**src/rtl/noc_local_interface_if.sv**
```systemverilog
// Bundles the host-side and router-side handshake signals of the local network interface.
// The master modport is the interface block; the slave modport is its environment (host and router).
interface noc_local_interface_if;
  logic        tx_valid_i;
  logic        tx_ready_o;
  logic [3:0]  tx_dest_x_i;
  logic [3:0]  tx_dest_y_i;
  logic [7:0]  tx_payload_i;
  logic [15:0] inj_data_o;
  logic        inj_enable_o;
  logic        inj_credit_i;
  logic [15:0] ej_data_i;
  logic        ej_enable_i;
  logic        ej_credit_o;
  logic        rx_valid_o;
  logic        rx_ready_i;
  logic [7:0]  rx_payload_o;
  logic        rx_misroute_o;
  logic        rx_overflow_o;
  logic        credit_err_o;

  modport master (
    input  tx_valid_i, tx_dest_x_i, tx_dest_y_i, tx_payload_i,
    input  inj_credit_i, ej_data_i, ej_enable_i, rx_ready_i,
    output tx_ready_o, inj_data_o, inj_enable_o, ej_credit_o,
    output rx_valid_o, rx_payload_o, rx_misroute_o, rx_overflow_o, credit_err_o
  );

  modport slave (
    output tx_valid_i, tx_dest_x_i, tx_dest_y_i, tx_payload_i,
    output inj_credit_i, ej_data_i, ej_enable_i, rx_ready_i,
    input  tx_ready_o, inj_data_o, inj_enable_o, ej_credit_o,
    input  rx_valid_o, rx_payload_o, rx_misroute_o, rx_overflow_o, credit_err_o
  );
endinterface

```
**src/rtl/noc_local_interface.sv**
```systemverilog
// Network interface between a local host and a router's L port: credit-controlled flit
// injection plus a first-word fall-through eject FIFO that returns one credit per consumed flit.
module noc_local_interface #(
  parameter int XCOORD   = 0,
  parameter int YCOORD   = 0,
  parameter int CREDITS  = 4,
  parameter int RX_DEPTH = 4
) (
  input logic                   clk,
  input logic                   rst,
  noc_local_interface_if.master bus
);

  localparam int              PTR_W     = $clog2(RX_DEPTH);
  localparam logic [3:0]      CREDITS_C = 4'(CREDITS);
  localparam logic [PTR_W:0]  DEPTH_C   = (PTR_W + 1)'(RX_DEPTH);
  localparam logic [7:0]      HOME      = {4'(XCOORD), 4'(YCOORD)};

  logic [3:0]       credit_cnt_q, credit_cnt_d;
  logic             credit_err_q, credit_err_d;
  logic [15:0]      inj_data_q, inj_data_d;
  logic             inj_enable_q, inj_enable_d;
  logic             ej_credit_q, ej_credit_d;
  logic             overflow_q, overflow_d;
  logic [15:0]      mem_q [RX_DEPTH];
  logic [15:0]      mem_d [RX_DEPTH];
  logic [PTR_W-1:0] wr_ptr_q, wr_ptr_d;
  logic [PTR_W-1:0] rd_ptr_q, rd_ptr_d;
  logic [PTR_W:0]   count_q, count_d;

  logic        tx_ready;
  logic        fire;
  logic        rx_valid;
  logic        pop;
  logic        push;
  logic [15:0] head;

  assign tx_ready = (credit_cnt_q != 4'd0);
  assign fire     = bus.tx_valid_i & tx_ready;
  assign rx_valid = (count_q != '0);
  assign pop      = rx_valid & bus.rx_ready_i;
  // A full FIFO still accepts a write when the head leaves in the same cycle.
  assign push     = bus.ej_enable_i & ((count_q < DEPTH_C) | pop);
  assign head     = mem_q[rd_ptr_q];

  always_comb begin
    credit_cnt_d = credit_cnt_q;
    credit_err_d = credit_err_q;
    case ({fire, bus.inj_credit_i})
      2'b10:   credit_cnt_d = credit_cnt_q - 4'd1;
      2'b01: begin
        if (credit_cnt_q == CREDITS_C) credit_err_d = 1'b1;
        else                           credit_cnt_d = credit_cnt_q + 4'd1;
      end
      default: credit_cnt_d = credit_cnt_q;
    endcase

    inj_enable_d = fire;
    inj_data_d   = fire ? {bus.tx_payload_i, bus.tx_dest_x_i, bus.tx_dest_y_i} : inj_data_q;
    ej_credit_d  = pop;
    overflow_d   = overflow_q | (bus.ej_enable_i & ~push);
  end

  always_comb begin
    mem_d    = mem_q;
    wr_ptr_d = wr_ptr_q;
    rd_ptr_d = rd_ptr_q;
    count_d  = count_q;
    if (push) begin
      mem_d[wr_ptr_q] = bus.ej_data_i;
      wr_ptr_d        = wr_ptr_q + PTR_W'(1);
    end
    if (pop) rd_ptr_d = rd_ptr_q + PTR_W'(1);
    case ({push, pop})
      2'b10:   count_d = count_q + (PTR_W + 1)'(1);
      2'b01:   count_d = count_q - (PTR_W + 1)'(1);
      default: count_d = count_q;
    endcase
  end

  always_ff @(posedge clk) begin
    if (rst) begin
      credit_cnt_q <= CREDITS_C;
      credit_err_q <= 1'b0;
      inj_data_q   <= 16'd0;
      inj_enable_q <= 1'b0;
      ej_credit_q  <= 1'b0;
      overflow_q   <= 1'b0;
      wr_ptr_q     <= '0;
      rd_ptr_q     <= '0;
      count_q      <= '0;
      for (int i = 0; i < RX_DEPTH; i++) mem_q[i] <= 16'd0;
    end else begin
      credit_cnt_q <= credit_cnt_d;
      credit_err_q <= credit_err_d;
      inj_data_q   <= inj_data_d;
      inj_enable_q <= inj_enable_d;
      ej_credit_q  <= ej_credit_d;
      overflow_q   <= overflow_d;
      wr_ptr_q     <= wr_ptr_d;
      rd_ptr_q     <= rd_ptr_d;
      count_q      <= count_d;
      mem_q        <= mem_d;
    end
  end

  assign bus.tx_ready_o    = tx_ready;
  assign bus.inj_data_o    = inj_data_q;
  assign bus.inj_enable_o  = inj_enable_q;
  assign bus.ej_credit_o   = ej_credit_q;
  assign bus.rx_valid_o    = rx_valid;
  assign bus.rx_payload_o  = head[15:8];
  assign bus.rx_misroute_o = (head[7:0] != HOME);
  assign bus.rx_overflow_o = overflow_q;
  assign bus.credit_err_o  = credit_err_q;

endmodule

```
**src/flat_wrapper.sv**
```systemverilog
// flat-port wrapper written by rule: the top's interface ports become plain ports
module noc_local_interface_flat 
#(
  parameter int XCOORD   = 0,
  parameter int YCOORD   = 0,
  parameter int CREDITS  = 4,
  parameter int RX_DEPTH = 4
)
  (clk, rst, bus_tx_valid_i, bus_tx_dest_x_i, bus_tx_dest_y_i, bus_tx_payload_i, bus_inj_credit_i, bus_ej_data_i, bus_ej_enable_i, bus_rx_ready_i, bus_tx_ready_o, bus_inj_data_o, bus_inj_enable_o, bus_ej_credit_o, bus_rx_valid_o, bus_rx_payload_o, bus_rx_misroute_o, bus_rx_overflow_o, bus_credit_err_o);
  noc_local_interface_if bus_i ();
  input logic clk;
  input logic rst;
  input wire logic [$bits(bus_i.tx_valid_i)-1:0] bus_tx_valid_i;
  input wire logic [$bits(bus_i.tx_dest_x_i)-1:0] bus_tx_dest_x_i;
  input wire logic [$bits(bus_i.tx_dest_y_i)-1:0] bus_tx_dest_y_i;
  input wire logic [$bits(bus_i.tx_payload_i)-1:0] bus_tx_payload_i;
  input wire logic [$bits(bus_i.inj_credit_i)-1:0] bus_inj_credit_i;
  input wire logic [$bits(bus_i.ej_data_i)-1:0] bus_ej_data_i;
  input wire logic [$bits(bus_i.ej_enable_i)-1:0] bus_ej_enable_i;
  input wire logic [$bits(bus_i.rx_ready_i)-1:0] bus_rx_ready_i;
  output wire logic [$bits(bus_i.tx_ready_o)-1:0] bus_tx_ready_o;
  output wire logic [$bits(bus_i.inj_data_o)-1:0] bus_inj_data_o;
  output wire logic [$bits(bus_i.inj_enable_o)-1:0] bus_inj_enable_o;
  output wire logic [$bits(bus_i.ej_credit_o)-1:0] bus_ej_credit_o;
  output wire logic [$bits(bus_i.rx_valid_o)-1:0] bus_rx_valid_o;
  output wire logic [$bits(bus_i.rx_payload_o)-1:0] bus_rx_payload_o;
  output wire logic [$bits(bus_i.rx_misroute_o)-1:0] bus_rx_misroute_o;
  output wire logic [$bits(bus_i.rx_overflow_o)-1:0] bus_rx_overflow_o;
  output wire logic [$bits(bus_i.credit_err_o)-1:0] bus_credit_err_o;
  assign bus_i.tx_valid_i = bus_tx_valid_i;
  assign bus_i.tx_dest_x_i = bus_tx_dest_x_i;
  assign bus_i.tx_dest_y_i = bus_tx_dest_y_i;
  assign bus_i.tx_payload_i = bus_tx_payload_i;
  assign bus_i.inj_credit_i = bus_inj_credit_i;
  assign bus_i.ej_data_i = bus_ej_data_i;
  assign bus_i.ej_enable_i = bus_ej_enable_i;
  assign bus_i.rx_ready_i = bus_rx_ready_i;
  assign bus_tx_ready_o = bus_i.tx_ready_o;
  assign bus_inj_data_o = bus_i.inj_data_o;
  assign bus_inj_enable_o = bus_i.inj_enable_o;
  assign bus_ej_credit_o = bus_i.ej_credit_o;
  assign bus_rx_valid_o = bus_i.rx_valid_o;
  assign bus_rx_payload_o = bus_i.rx_payload_o;
  assign bus_rx_misroute_o = bus_i.rx_misroute_o;
  assign bus_rx_overflow_o = bus_i.rx_overflow_o;
  assign bus_credit_err_o = bus_i.credit_err_o;
  noc_local_interface #(.XCOORD(XCOORD), .YCOORD(YCOORD), .CREDITS(CREDITS), .RX_DEPTH(RX_DEPTH)) u_core (.clk(clk), .rst(rst), .bus(bus_i));
endmodule
```
**config.mk**
```make
export PLATFORM = asap7
export DESIGN_NAME = noc_local_interface_flat
export DESIGN_NICKNAME = d
export VERILOG_FILES = /design/src/rtl/noc_local_interface_if.sv /design/src/rtl/noc_local_interface.sv /design/src/flat_wrapper.sv
export SDC_FILE = /design/constraint.sdc
export NUM_CORES = 1
export LEC_CHECK = 0
export BUFFER_PORTS_ARGS = -buffer_cell BUFx2_ASAP7_75t_R
export CAP_MARGIN = 20
export CORE_MARGIN = 1
export CORE_UTILIZATION = 35
export CORNER = BC
export CTS_BUF_LIST = BUFx4_ASAP7_75t_R BUFx8_ASAP7_75t_R
export CTS_CLUSTER_DIAMETER = 8
export DETAILED_ROUTE_END_ITERATION = 6
export PLACE_DENSITY = 0.56
export SYNTH_ARGS = -nofsm -noshare
export SYNTH_HDL_FRONTEND = slang
export SYNTH_SLANG_ARGS = --single-unit
```
**constraint.sdc**
```tcl
# times in ps, capacitances in fF
create_clock -name clk -period 247 [get_ports clk]
set_clock_uncertainty 5 [all_clocks]
set_input_delay 49.4 -clock clk [delete_from_list [all_inputs] [get_ports clk]]
set_output_delay 49.4 -clock clk [all_outputs]
set_load 1 [all_outputs]
```
# Word level (Yosys, flattened, before mapping)
# Index checks and enable logic that the tools add are counted.
[classes]
n_lt_le_gt_ge = 4
reduce_logical = 8
add_sub_neg = 6
bitwise = 9
mux = 9
eq_ne = 6
[op_table]
columns = ["operator", "n"]
rows = [
  ["$bwmux W64", 1],
  ["$mux W16", 3],
  ["$bmux W16 S2", 1],
  ["$demux W16 S2", 1],
  ["$pmux W4 S2", 1],
  ["$reduce_bool A8 Y1", 1],
  ["$ge A3 B3 Y1 const B", 2],
  ["$not A2 Y3", 2],
  ["$pmux W3 S2", 1],
  ["$add A2 B1 Y2 const B", 2],
  ["$add A4 B1 Y4 const B", 1],
  ["$and A1 B1 Y1", 4],
  ["$eq A2 B1 Y1 const B", 2],
  ["$eq A2 B2 Y1 const B", 2],
  ["$eq A4 B3 Y1 const B", 1],
  ["$mux W4", 1],
  ["$reduce_and A2 Y1", 2],
  ["$reduce_bool A2 Y1", 2],
  ["$reduce_bool A4 Y1", 1],
  ["$sub A4 B1 Y4 const B", 1],
  ["$add A3 B1 Y3 const B", 1],
  ["$lt A3 B1 Y1 const B", 1],
  ["$lt A3 B3 Y1 const B", 1],
  ["$reduce_bool A3 Y1", 1],
  ["5 further kinds", 6],
]
[totals]
reg_bits = 95
input_bits = 38

# Longest topological paths before layout
# Gate-level depths: netlist of run 1.
[logic_depth]
word_depth = 7
mapped_depth = 10
ltp_nobuf = 8

# Least setup slack after synthesis of run 1
# OpenSTA, ideal clock, no wires.
[synth_path]
path_type = "register to register"
from = "register u_core.credit_cnt_q[2]"
to = "register u_core.credit_cnt_q[2]"
path_buffers = 2
path_stages_with_launch = 11
t_arrival_ps = 240.3
slack_ps = -8.6
period_less_slack_ps = 255.6
t_required_ps = 231.7
path_cell_list = "DFFHQNx1 AND4x2 OR2x2 BUFx6f BUFx3 NAND2x1 FAx1 INVx1 AND3x1 OA21x2 OR4x1"
[synth_via]
elab_chain_cells = 5
elab_cells_between_ends = 12
[synth_lines]
columns = ["item", "line_no", "source"]
rows = [
  ["start, declared", "noc_local_interface.sv:19", "logic [3:0] credit_cnt_q, credit_cnt_d;"],
  ["start signal, assigned", "noc_local_interface.sv:94", "credit_cnt_q <= credit_cnt_d;"],
  ["branches (longest 5 deep; another with $add A4 B1 Y4)", "-", ""],
]
# Parallel ways; which one is timed is not known. The select of a mux whose other input is x is not followed.
# A chain may end at the register's enable or synchronous reset.

# Worst setup path after layout of run 1
[layout_path]
from = "register u_core.rd_ptr_q[0]"
to = "output port bus_rx_payload_o[1]"
[layout_via]
elab_chain_cells = 4
[layout_lines]
columns = ["item", "line_no", "source"]
rows = [
  ["start, declared", "noc_local_interface.sv:28", "logic [PTR_W-1:0] rd_ptr_q, rd_ptr_d;"],
  ["start signal, assigned", "noc_local_interface.sv:101", "rd_ptr_q <= rd_ptr_d;"],
  ["$not A2 Y3 (not written as such)", "noc_local_interface.sv:44", "assign head = mem_q[rd_ptr_q];"],
  ["$bmux W16 S2", "noc_local_interface.sv:44", ""],
  ["$mux W16 (not written as such) (2 in series)", "noc_local_interface.sv:44", ""],
  ["end, declared", "flat_wrapper.sv:26", "output wire logic [$bits(bus_i.rx_payload_o)-1:0] bus_rx_payload_o;"],
]
# No other way between the ends. The select of a mux whose other input is x is not followed.

==> results.tsv, run 1 <==
stage	metric	value	unit
cells_and_area	fin_nets	562	
synth	synth_simple_gate_area_share	23.26	%
route	dr_wl_m4	135	um
worst_setup_path	r2r_setup_slack	24	ps
worst_hold_path	min_path_type	input pin to flip-flop	
synth	ys_seq_area_share	44.32	%
clock_network	root_buffer	BUFx4	
worst_hold_path	min_to	u_core.count_q[2]	
route	drt-m2-wl	463	um
route	drcViolationCount	0	
route	drt-initial-drc-count	92	
timing	post-route-min-period	242.5	ps
synth	yosysWarnings	1	
timing	fin_crit_sh	98.16	%
clock_network	ctsHoldBuffers	0	
worst_setup_path	timing.rr.start	u_core.credit_cnt_q[3]	
power	power.static_leakage	45.21	nW
route	wirelength	1.143	mm
timing	rsz0062_at_grt	yes	
route	routed_via_density	6.681	
worst_setup_path	path_delay_family	flip-flops	
placement	placement.io_buffers	68	
route	wire_per_inst	1.826	um
global_routing	grt_remaining_overflow	0	
clock_network	cts_tree	done	
synth	synth_comb_area_leader	simple AND/OR/NAND/NOR gates	
worst_setup_path	crit_arrival	188	ps
cells_and_area	area_delta_synth_final	12.99	%
synth	avgSynthCellArea	0.1359	sq um
timing	hold_viol	0	
floorplanning	rows	49	
power	power_density	18780	mW/mm^2
worst_setup_path	worstPathRequired	193	ps
worst_setup_path	slowest_delay	47	ps
timing	slew_headroom	76.75	%
worst_setup_path	cpMostUsedCell	BUFx6f	
clock_network	cts_num_sinks	95	
synth	synthTopCellsByCount	DFFHQNx1, NAND2x1, OA211x2	
worst_setup_path	critPathCaptureType	output port	
worst_setup_path	r2r_end	u_core.credit_cnt_q[2]	
worst_setup_path	start_kind	flip-flop	
placement	gp_congestion	0.5360	
synth	synth_area_leaders	DFFHQNx1, OA211x2, NAND2x1, INVx1, BUFx6f	
timing	worst_pin_slew	74.40	ps
floorplanning	core	175.7	sq um
synth	yosys_register_bits	95	
worst_setup_path	critPathMaxFanout	7	
clock_network	cts_max_path_buffers	2	
route	wl_m3	509	um
global_routing	grt_max_degree	34	
power	power.total	1.327	mW
placement	dp_hpwl	788.1	um
synth	async_reset_ff_share	0	%
synth	synth_ff_type	DFFHQNx1	
floorplanning	die_area	236.0	sq um
flow_run	maxCapViolations	0	
floorplanning	die_h	15.36	um
worst_setup_path	cp_cell_sequence	BUFx6f > BUFx6f > NAND2x1 > OA211x2 > AO21x1 > BUFx3	
synth	synth_most_common_cell	DFFHQNx1	
synth	synth_compound_area_share	22.28	%
worst_setup_path	crit_slowest_cell	DFFHQNx1	
timing	drv_slew	0	
floorplanning	ioPinCount	69	
clock_network	htreeDepth	3	
global_routing	grt_pass1_wl	1.851	mm
worst_setup_path	r2r_cells	8	
route	dr.pass1.iters	3	
cells_and_area	layout-drive-gt1-share	42.05	%
synth	ys_types	28	
timing	max_freq	4.125	GHz
power	ir_worst_vdd	4.706	mV
cells_and_area	antenna_cells	0	
worst_hold_path	hold_start	rst	
worst_setup_path	critPathKind	flip-flop to output port	
clock_network	cts_buffers	9	
worst_setup_path	path_buf_inv	3	
route	ant_nets	0	
synth	yosysTopAreaCell	DFFHQNx1	
floorplanning	die_w	15.36	um
run_status	status	finished, final reports clean	
cells_and_area	final_core_util	40.19	%
worst_hold_path	hold_path_depth	2	
clock_network	clock_latency	50	ps
clock_network	worst_setup_hold_path_clk_slew	23	ps
synth	synthAdderAreaFrac	0.3266	%
timing	setup_violations	0	
global_routing	grt_pass1_vias	3965	
route	vias	4182	
floorplanning	start_util	35.56	%
synth	synth_top_area_share	44.32	%
global_routing	track_usage	6.116	%
synth	synth-xor-area-share	0.5132	%
synth	syn_area	62.50	sq um
synth	postSynthCellCount	460	
synth	synth_nets	499	
[metal layers]
metal  part of all wire [%]  GRT usage (%)  vias to the layer above
M3                       45          11.02                      226
M1                        -              -                     1709
M2                       41          13.70                     2218
M7                        0              0                        -
M4                       12          3.629                       29
M6                        0              0                        0
M5                      3.1          1.807                        0
[cells in the final DEF, fill, tap and decap left out]
cell | netlist | layout
AND3x1 | 14 | 14
FAx1 | 1 | 1
DFFHQNx1 | 95 | 95
BUFx4 | 0 | 9
BUFx2 | 15 | 66
NAND2x2 | 0 | 1
OR4x1 | 1 | 1
INVx5 | 0 | 1
NAND2x1 | 93 | 92
INVx4 | 0 | 1
BUFx3 | 5 | 11
AND2x2 | 4 | 4
INVx8 | 0 | 2
AO32x1 | 1 | 1
INVx2 | 0 | 3
AOI211x1 | 2 | 2
CKINVDCx5p33 | 0 | 1
OR3x1 | 13 | 13
AOI21x1 | 1 | 1
OAI21x1 | 11 | 11
XNOR2x2 | 2 | 2
AND4x2 | 1 | 1
INVx6 | 0 | 1
BUFx6f | 12 | 9
AND4x1 | 12 | 12
NOR3x1 | 1 | 1
OA211x2 | 89 | 89
OA21x2 | 7 | 7
NOR2x1 | 3 | 3
INVx1 | 46 | 44
OR3x2 | 3 | 3
NAND3x1 | 2 | 2
AND5x1 | 2 | 2
AO21x1 | 11 | 11
OR2x2 | 11 | 11
[cells by family after synthesis]
logic type      count (synthesis)
buf+inv                        80
compound gates                122
flops                          95
xor+xnor                        2
simple gates                  160
fa+ha+maj                       1
[cell type report]
class	instances	area, sq um
clock buffer	9	0.9185
clock inverter	7	0.9769
fill	843	105.1
inverter	46	2.041
multi-input combinational	285	29.04
sequential	95	27.70
tap	98	2.858
timing repair buffer	86	7.086
[where the power goes]
| part | leakage (nW) | switching [mW] | internal (mW) | total (mW) |
|---|---|---|---|---|
| logic | 28.5 | 0.143 | 0.157 | 0.300 |
| clock network | 1.32 | 0.233 | 0.114 | 0.347 |
| registers | 15.4 | 0.0346 | 0.645 | 0.680 |
| total | 45.2 | 0.410 | 0.916 | 1.33 |
[flip-flops by register name, summed over array words and instances (netlist names)]
name	flops
u_core.bus.credit_err_o	1
u_core.bus.ej_credit_o	1
u_core.bus.inj_data_o	16
u_core.bus.inj_enable_o	1
u_core.bus.rx_overflow_o	1
u_core.count_q	3
u_core.credit_cnt_q	4
u_core.mem_q	64
u_core.rd_ptr_q	2
u_core.wr_ptr_q	2
[worst max path at each step]
stage / start / endpoint / depth (start not counted)
final: u_core.rd_ptr_q[0] / bus_rx_payload_o[1] / 6
after global routing: u_core.rd_ptr_q[0] / bus_rx_payload_o[1] / 6
after CTS: u_core.rd_ptr_q[0] / bus_rx_payload_o[7] / 5
after detailed placement: bus_tx_valid_i / u_core.credit_cnt_q[2] / 9
after global placement: bus_tx_valid_i / u_core.credit_cnt_q[3] / 9
after floorplan: u_core.credit_cnt_q[2] / u_core.credit_cnt_q[2] / 10
[per-stage QoR]
step | cells | hold WS, ps | instance area, sq um | TNS, ps | worst slack, ps
CTS | 625 | 5.116 | 70.41 | 0 | 0.3745
global placement | 609 | 41.19 | 68.35 | 0 | 21.92
finish | 626 | 6.593 | 70.63 | 0 | 4.549
floorplan | 460 | 42.34 | 62.74 | -0.3531 | -0.3531
detailed placement | 609 | 41.11 | 68.35 | 0 | 16.93
global route | 626 | 4.139 | 70.63 | -2.457 | -2.134
[what timing repair did]
action | in CTS | in global routing
cloned | 0 | 0
endpoints found under the hold margin | 0 | 0
setup buffers | 0 | 1
resized for setup | 5 | 5
setup endpoints to repair | 8 | 9
Note: power is estimated with default switching activity, not from simulation.
==> inputs of run 2 (changes only) <==
==> constraint.sdc (replaced) <==
# times in ps, capacitances in fF
create_clock -name clk -period 219 [get_ports clk]
set_clock_uncertainty 5 [all_clocks]
set_input_delay 43.8 -clock clk [delete_from_list [all_inputs] [get_ports clk]]
set_output_delay 43.8 -clock clk [all_outputs]
set_load 1 [all_outputs]
==> results.tsv, run 2 (synthesis gave the netlist of run 1 again) <==
stage	metric	value	unit
floorplanning	die_h	15.36	um
worst_setup_path	critPathCaptureType	output port	
global_routing	grt_remaining_overflow	0	
floorplanning	start_util	35.56	%
route	drcViolationCount	0	
worst_setup_path	crit_slowest_cell	DFFHQNx2	
floorplanning	die_area	236.0	sq um
clock_network	cts_buffers	9	
clock_network	cts_max_path_buffers	2	
cells_and_area	multi_input_area	29.04	sq um
clock_network	cts_num_sinks	95	
route	wire_per_inst	1.854	um
placement	dpl_worst_slack	3.761	ps
placement	dp_hpwl	803.9	um
worst_setup_path	crit_arrival	188	ps
global_routing	grt_pass1_vias	4075	
power	power.static_leakage	45.58	nW
floorplanning	die_w	15.36	um
worst_hold_path	hold_start	bus_tx_dest_x_i[3]	
power	power_density	21180	mW/mm^2
cells_and_area	final-seq-area	27.72	sq um
global_routing	track_usage	6.298	%
worst_setup_path	critPathKind	flip-flop to output port	
cells_and_area	fill_cells	868	
timing	drv_slew	0	
placement	placement.io_buffers	68	
timing	post-route-min-period	236.7	ps
clock_network	cts_tree	done	
worst_setup_path	worstPathRequired	170	ps
worst_setup_path	path_buf_inv	2	
timing	rsz0062_at_grt	yes	
floorplanning	rows	49	
worst_setup_path	r2r_end	u_core.credit_cnt_q[2]	
cells_and_area	layout_common_cells	DFFHQNx1, NAND2x1, OA211x2, BUFx2, INVx1	
worst_setup_path	slowest_delay	53	ps
floorplanning	core	175.7	sq um
worst_hold_path	min_to	u_core.bus.inj_data_o[7]	
clock_network	worst_setup_hold_path_clk_slew	24	ps
worst_setup_path	timing.rr.start	u_core.credit_cnt_q[1]	
timing	hold_viol	0	
worst_setup_path	r2r_cells	8	
cells_and_area	regMostFlops	u_core.mem_q	
run_status	violations	setup timing	
worst_setup_path	cp_cell_sequence	BUFx4f > NAND2x1 > OA211x2 > AO21x1 > BUFx2	
flow_run	maxCapViolations	0	
timing	setup_ws	-17.71	ps
route	drt-initial-drc-count	161	
worst_hold_path	min_path_type	input pin to flip-flop	
cells_and_area	largest_register_ffs	64	
route	ant_nets	0	
placement	placed_area	68.73	sq um
clock_network	htreeDepth	3	
power	power.total	1.504	mW
timing	holdWs	5.414	ps
cells_and_area	layout_commonest_cell	DFFHQNx1	
timing	max_freq	4.225	GHz
timing	fin_crit_sh	108.1	%
timing	slew_headroom	75.87	%
placement	gp_congestion	0.5272	
run_status	status	finished, violations left	
worst_hold_path	hold_path_depth	2	
worst_setup_path	critPathMaxFanout	8	
route	routed_via_density	6.739	
route	dr.pass1.iters	2	
worst_setup_path	r2r_setup_slack	12	ps
global_routing	grt_max_degree	46	
worst_setup_path	start_kind	flip-flop	
cells_and_area	layout-drive-gt1-share	42.70	%
cells_and_area	design_area	71.00	sq um
global_routing	grt_pass1_wl	1.898	mm
cells_and_area	antenna_cells	0	
route	vias	4259	
cells_and_area	fin_nets	568	
cells_and_area	area_delta_synth_final	13.60	%
clock_network	root_buffer	BUFx4	
route	wirelength	1.172	mm
timing	worst_pin_slew	77.21	ps
floorplanning	ioPinCount	69	
clock_network	clock_latency	50	ps
worst_setup_path	path_delay_family	flip-flops	
power	ir_worst_vdd	5.332	mV
timing	setup_violations	9	
[run 2: per-layer routing]
metal  wire length [um]  vias to the layer above  global-route usage, %
M7                    0                        -                      0
M4                  145                       28                  4.140
M5                   25                        0                  1.417
M1                    -                     1721                      -
M6                    0                        0                      0
M3                  533                      227                  11.79
M2                  468                     2283                  13.58
[run 2: timing repair]
item | CTS | global route
endpoints found under the hold margin | 2 | 0
gates resized for setup | 10 | 0
hold buffers | 1 | 0
setup endpoints to repair | 9 | 9
setup buffers | 1 | 0
[run 2: worst max-delay path by stage]
stage                                 startpoint                     end  slack (ps)  cells after the start
after floorplan           u_core.credit_cnt_q[2]  u_core.credit_cnt_q[2]         -28                     10
after global placement            bus_tx_valid_i  u_core.credit_cnt_q[3]           9                      9
after detailed placement          bus_tx_valid_i  u_core.credit_cnt_q[2]           4                      9
after CTS                     u_core.rd_ptr_q[0]     bus_rx_payload_o[0]         -20                      5
after global routing          u_core.rd_ptr_q[0]     bus_rx_payload_o[7]         -25                      5
final                         u_core.rd_ptr_q[0]     bus_rx_payload_o[7]         -18                      5
[run 2: layout make-up]
class / count / share of cell area, %
multi-input cells: 285 / 40.90
flip-flops and latches: 95 / 39.03
repair buffers: 92 / 10.49
well taps: 98 / 4.025
inverters: 46 / 2.854
clock inverters: 7 / 1.396
clock buffers: 9 / 1.294
[run 2: power breakdown]
group	leakage (nW)	total, mW	internal, mW	switching (mW)
Combinational	28.8	0.344	0.180	0.164
Clock	1.32	0.393	0.128	0.265
Sequential	15.5	0.767	0.728	0.0387
[run 2: through the flow]
step	std cells	util, %	TNS [ps]
after CTS	632	40.40	-164.5
after detailed placement	614	39.11	0
after floorplan	460	-	-55.00
after global routing	632	40.40	-210.3
after global placement	614	39.11	0
final	632	40.40	-146.6
==> inputs of run 3 (changes only) <==
--- a/config.mk
+++ b/config.mk
@@ -14,6 +14,7 @@
 export CTS_CLUSTER_DIAMETER = 8
 export DETAILED_ROUTE_END_ITERATION = 6
 export PLACE_DENSITY = 0.56
+export REMOVE_ABC_BUFFERS = 1
 export SYNTH_ARGS = -nofsm -noshare
 export SYNTH_HDL_FRONTEND = slang
 export SYNTH_SLANG_ARGS = --single-unit
==> results.tsv, run 3 (synthesis gave the netlist of run 1 again) <==
stage	metric	value	unit
worst_hold_path	min_path_type	input pin to flip-flop	
placement	gp_congestion	0.5352	
power	power_density	20530	mW/mm^2
timing	fin_crit_sh	107.1	%
cells_and_area	antenna_cells	0	
timing	drv_slew	0	
global_routing	grt_pass1_vias	3836	
timing	worst_pin_slew	78.27	ps
timing	slew_headroom	75.54	%
clock_network	cts_tree	done	
placement	dp_hpwl	781.8	um
timing	hold_viol	0	
floorplanning	rows	49	
cells_and_area	fill_cells	829	
route	drt-initial-drc-count	98	
global_routing	grt_pass1_wl	1.797	mm
cells_and_area	layout_common_cells	DFFHQNx1, NAND2x1, OA211x2, BUFx2, INVx1	
cells_and_area	final-seq-area	27.72	sq um
global_routing	grt_remaining_overflow	0	
route	wire_per_inst	1.802	um
run_status	status	finished, violations left	
worst_setup_path	crit_arrival	186	ps
worst_setup_path	r2r_end	u_core.credit_cnt_q[2]	
worst_setup_path	timing.rr.start	u_core.credit_cnt_q[1]	
route	dr.pass1.iters	3	
floorplanning	die_area	236.0	sq um
floorplanning	start_util	35.56	%
clock_network	clock_latency	48	ps
cells_and_area	fin_nets	571	
power	p_clk_share	23.3	%
cells_and_area	final_core_util	40.23	%
clock_network	root_buffer	BUFx4	
clock_network	cts_max_path_buffers	2	
route	routed_via_density	6.671	
cells_and_area	area_delta_synth_final	13.11	%
timing	setup_ws	-15.59	ps
global_routing	track_usage	6.012	%
worst_setup_path	worstPathRequired	170	ps
placement	placement.io_buffers	68	
power	ir_worst_vdd	4.310	mV
worst_setup_path	start_kind	flip-flop	
cells_and_area	regMostFlops	u_core.mem_q	
worst_setup_path	worstSetupStartpoint	u_core.rd_ptr_q[0]	
power	internal_power	1.046	mW
power	power_frac_comb	23.9	%
worst_setup_path	critical_path.endpoint	bus_rx_payload_o[5]	
clock_network	worst_setup_hold_path_clk_slew	19	ps
worst_setup_path	r2r_cells	8	
cells_and_area	layout_commonest_cell	DFFHQNx1	
clock_network	ctsHoldBuffers	0	
floorplanning	die_w	15.36	um
timing	holdWs	3.687	ps
worst_hold_path	hold_start	rst	
run_status	violations	setup timing	
floorplanning	core	175.7	sq um
power	switching_power	405.4	uW
worst_setup_path	critPathMaxFanout	18	
worst_setup_path	critPathKind	flip-flop to output port	
worst_setup_path	r2r_setup_slack	15	ps
clock_network	cts_buffers	9	
worst_setup_path	critPathCaptureType	output port	
cells_and_area	largest_register_ffs	64	
route	ant_nets	0	
global_routing	grt_max_degree	50	
power	power.static_leakage	45.69	nW
clock_network	htreeDepth	3	
floorplanning	die_h	15.36	um
timing	rsz0062_at_grt	yes	
timing	max_freq	4.263	GHz
power	seq_power_share	52.9	%
timing	post-route-min-period	234.6	ps
route	wirelength	1.139	mm
route	vias	4216	
clock_network	cts_num_sinks	95	
route	drcViolationCount	0	
cells_and_area	layout-drive-gt1-share	42.70	%
flow_run	maxCapViolations	0	
power	swShare	27.93	%
floorplanning	ioPinCount	69	
timing	setup_violations	9	
cells_and_area	multi_input_area	28.99	sq um
==> run 3: changes by cell type in the layout (fill, tap and decap cells not counted), sizes merged <==
| cell | previous run | this run |
|---|---|---|
| BUF | 101 | 106 |
| INV | 52 | 48 |
| CKINVDC | 1 | 0 |
==> run 3: repair_timing <==
item,in CTS,in global routing
setup buffers,4,0
pin swaps,1,1
setup endpoints to repair,9,9
endpoints found under the hold margin,0,0
resized for setup,14,0
==> run 3: worst min-delay path by stage <==
stage / depth (start not counted) / to / slack [ps]
finish: 2 / u_core.count_q[2] / 4
global route: 2 / u_core.count_q[2] / 0.9
CTS: 2 / u_core.count_q[2] / 3
detailed placement: 2 / u_core.bus.rx_overflow_o / 41
global placement: 2 / u_core.bus.credit_err_o / 41
floorplan: 1 / u_core.count_q[2] / 34
==> run 3: stage by stage <==
step	setup WS, ps	power [mW]	cell area [sq um]	TNS (ps)	instances
3_3_place_gp	7.660	1.131	68.82	0	615
2_1_floorplan	-48.84	1.033	58.70	-1359	426
6_report	-15.59	1.451	70.70	-122.6	632
5_1_grt	-23.73	1.499	70.70	-192.0	632
3_5_place_dp	5.151	1.131	68.82	0	615
4_1_cts	-16.01	1.463	70.70	-129.2	632
==> run 3: cell type report <==
cell class	instances	share of cell area (%)
Clock buffer	11	1.691
Clock inverter	2	0.1650
Inverter	46	2.887
Multi-Input combinational cell	285	41.00
Sequential cell	95	39.20
Tap cell	98	4.042
Timing Repair Buffer	95	11.01
==> run 3: routing by layer <==
| layer | vias to the layer above | wire [um] | share of wire (%) | global-route usage [%] |
|---|---|---|---|---|
| M6 | 0 | 0 | 0 | 0 |
| M5 | 2 | 29 | 2.5 | 1.453 |
| M1 | 1724 | - | - | - |
| M3 | 187 | 521 | 46 | 10.90 |
| M4 | 35 | 122 | 11 | 3.766 |
| M7 | - | 0 | 0 | 0 |
| M2 | 2268 | 465 | 41 | 13.49 |
==> run 3: power by group through the flow <==
| stage | logic [mW] | registers, mW | clock network [mW] |
|---|---|---|---|
| after floorplan | 0.235 | 0.798 | 0 |
| after global placement | 0.339 | 0.792 | 0 |
| after detailed placement | 0.339 | 0.792 | 0 |
| after CTS | 0.349 | 0.768 | 0.346 |
| after global routing | 0.364 | 0.770 | 0.365 |
| final | 0.346 | 0.767 | 0.338 |
==> run 3: critical path, stage by stage, from the launching register on <==
cell      delay [ps]
DFFHQNx2          51
BUFx6f            22
NAND2x1            7
OA211x2           25
AO21x1            16
BUFx2             14
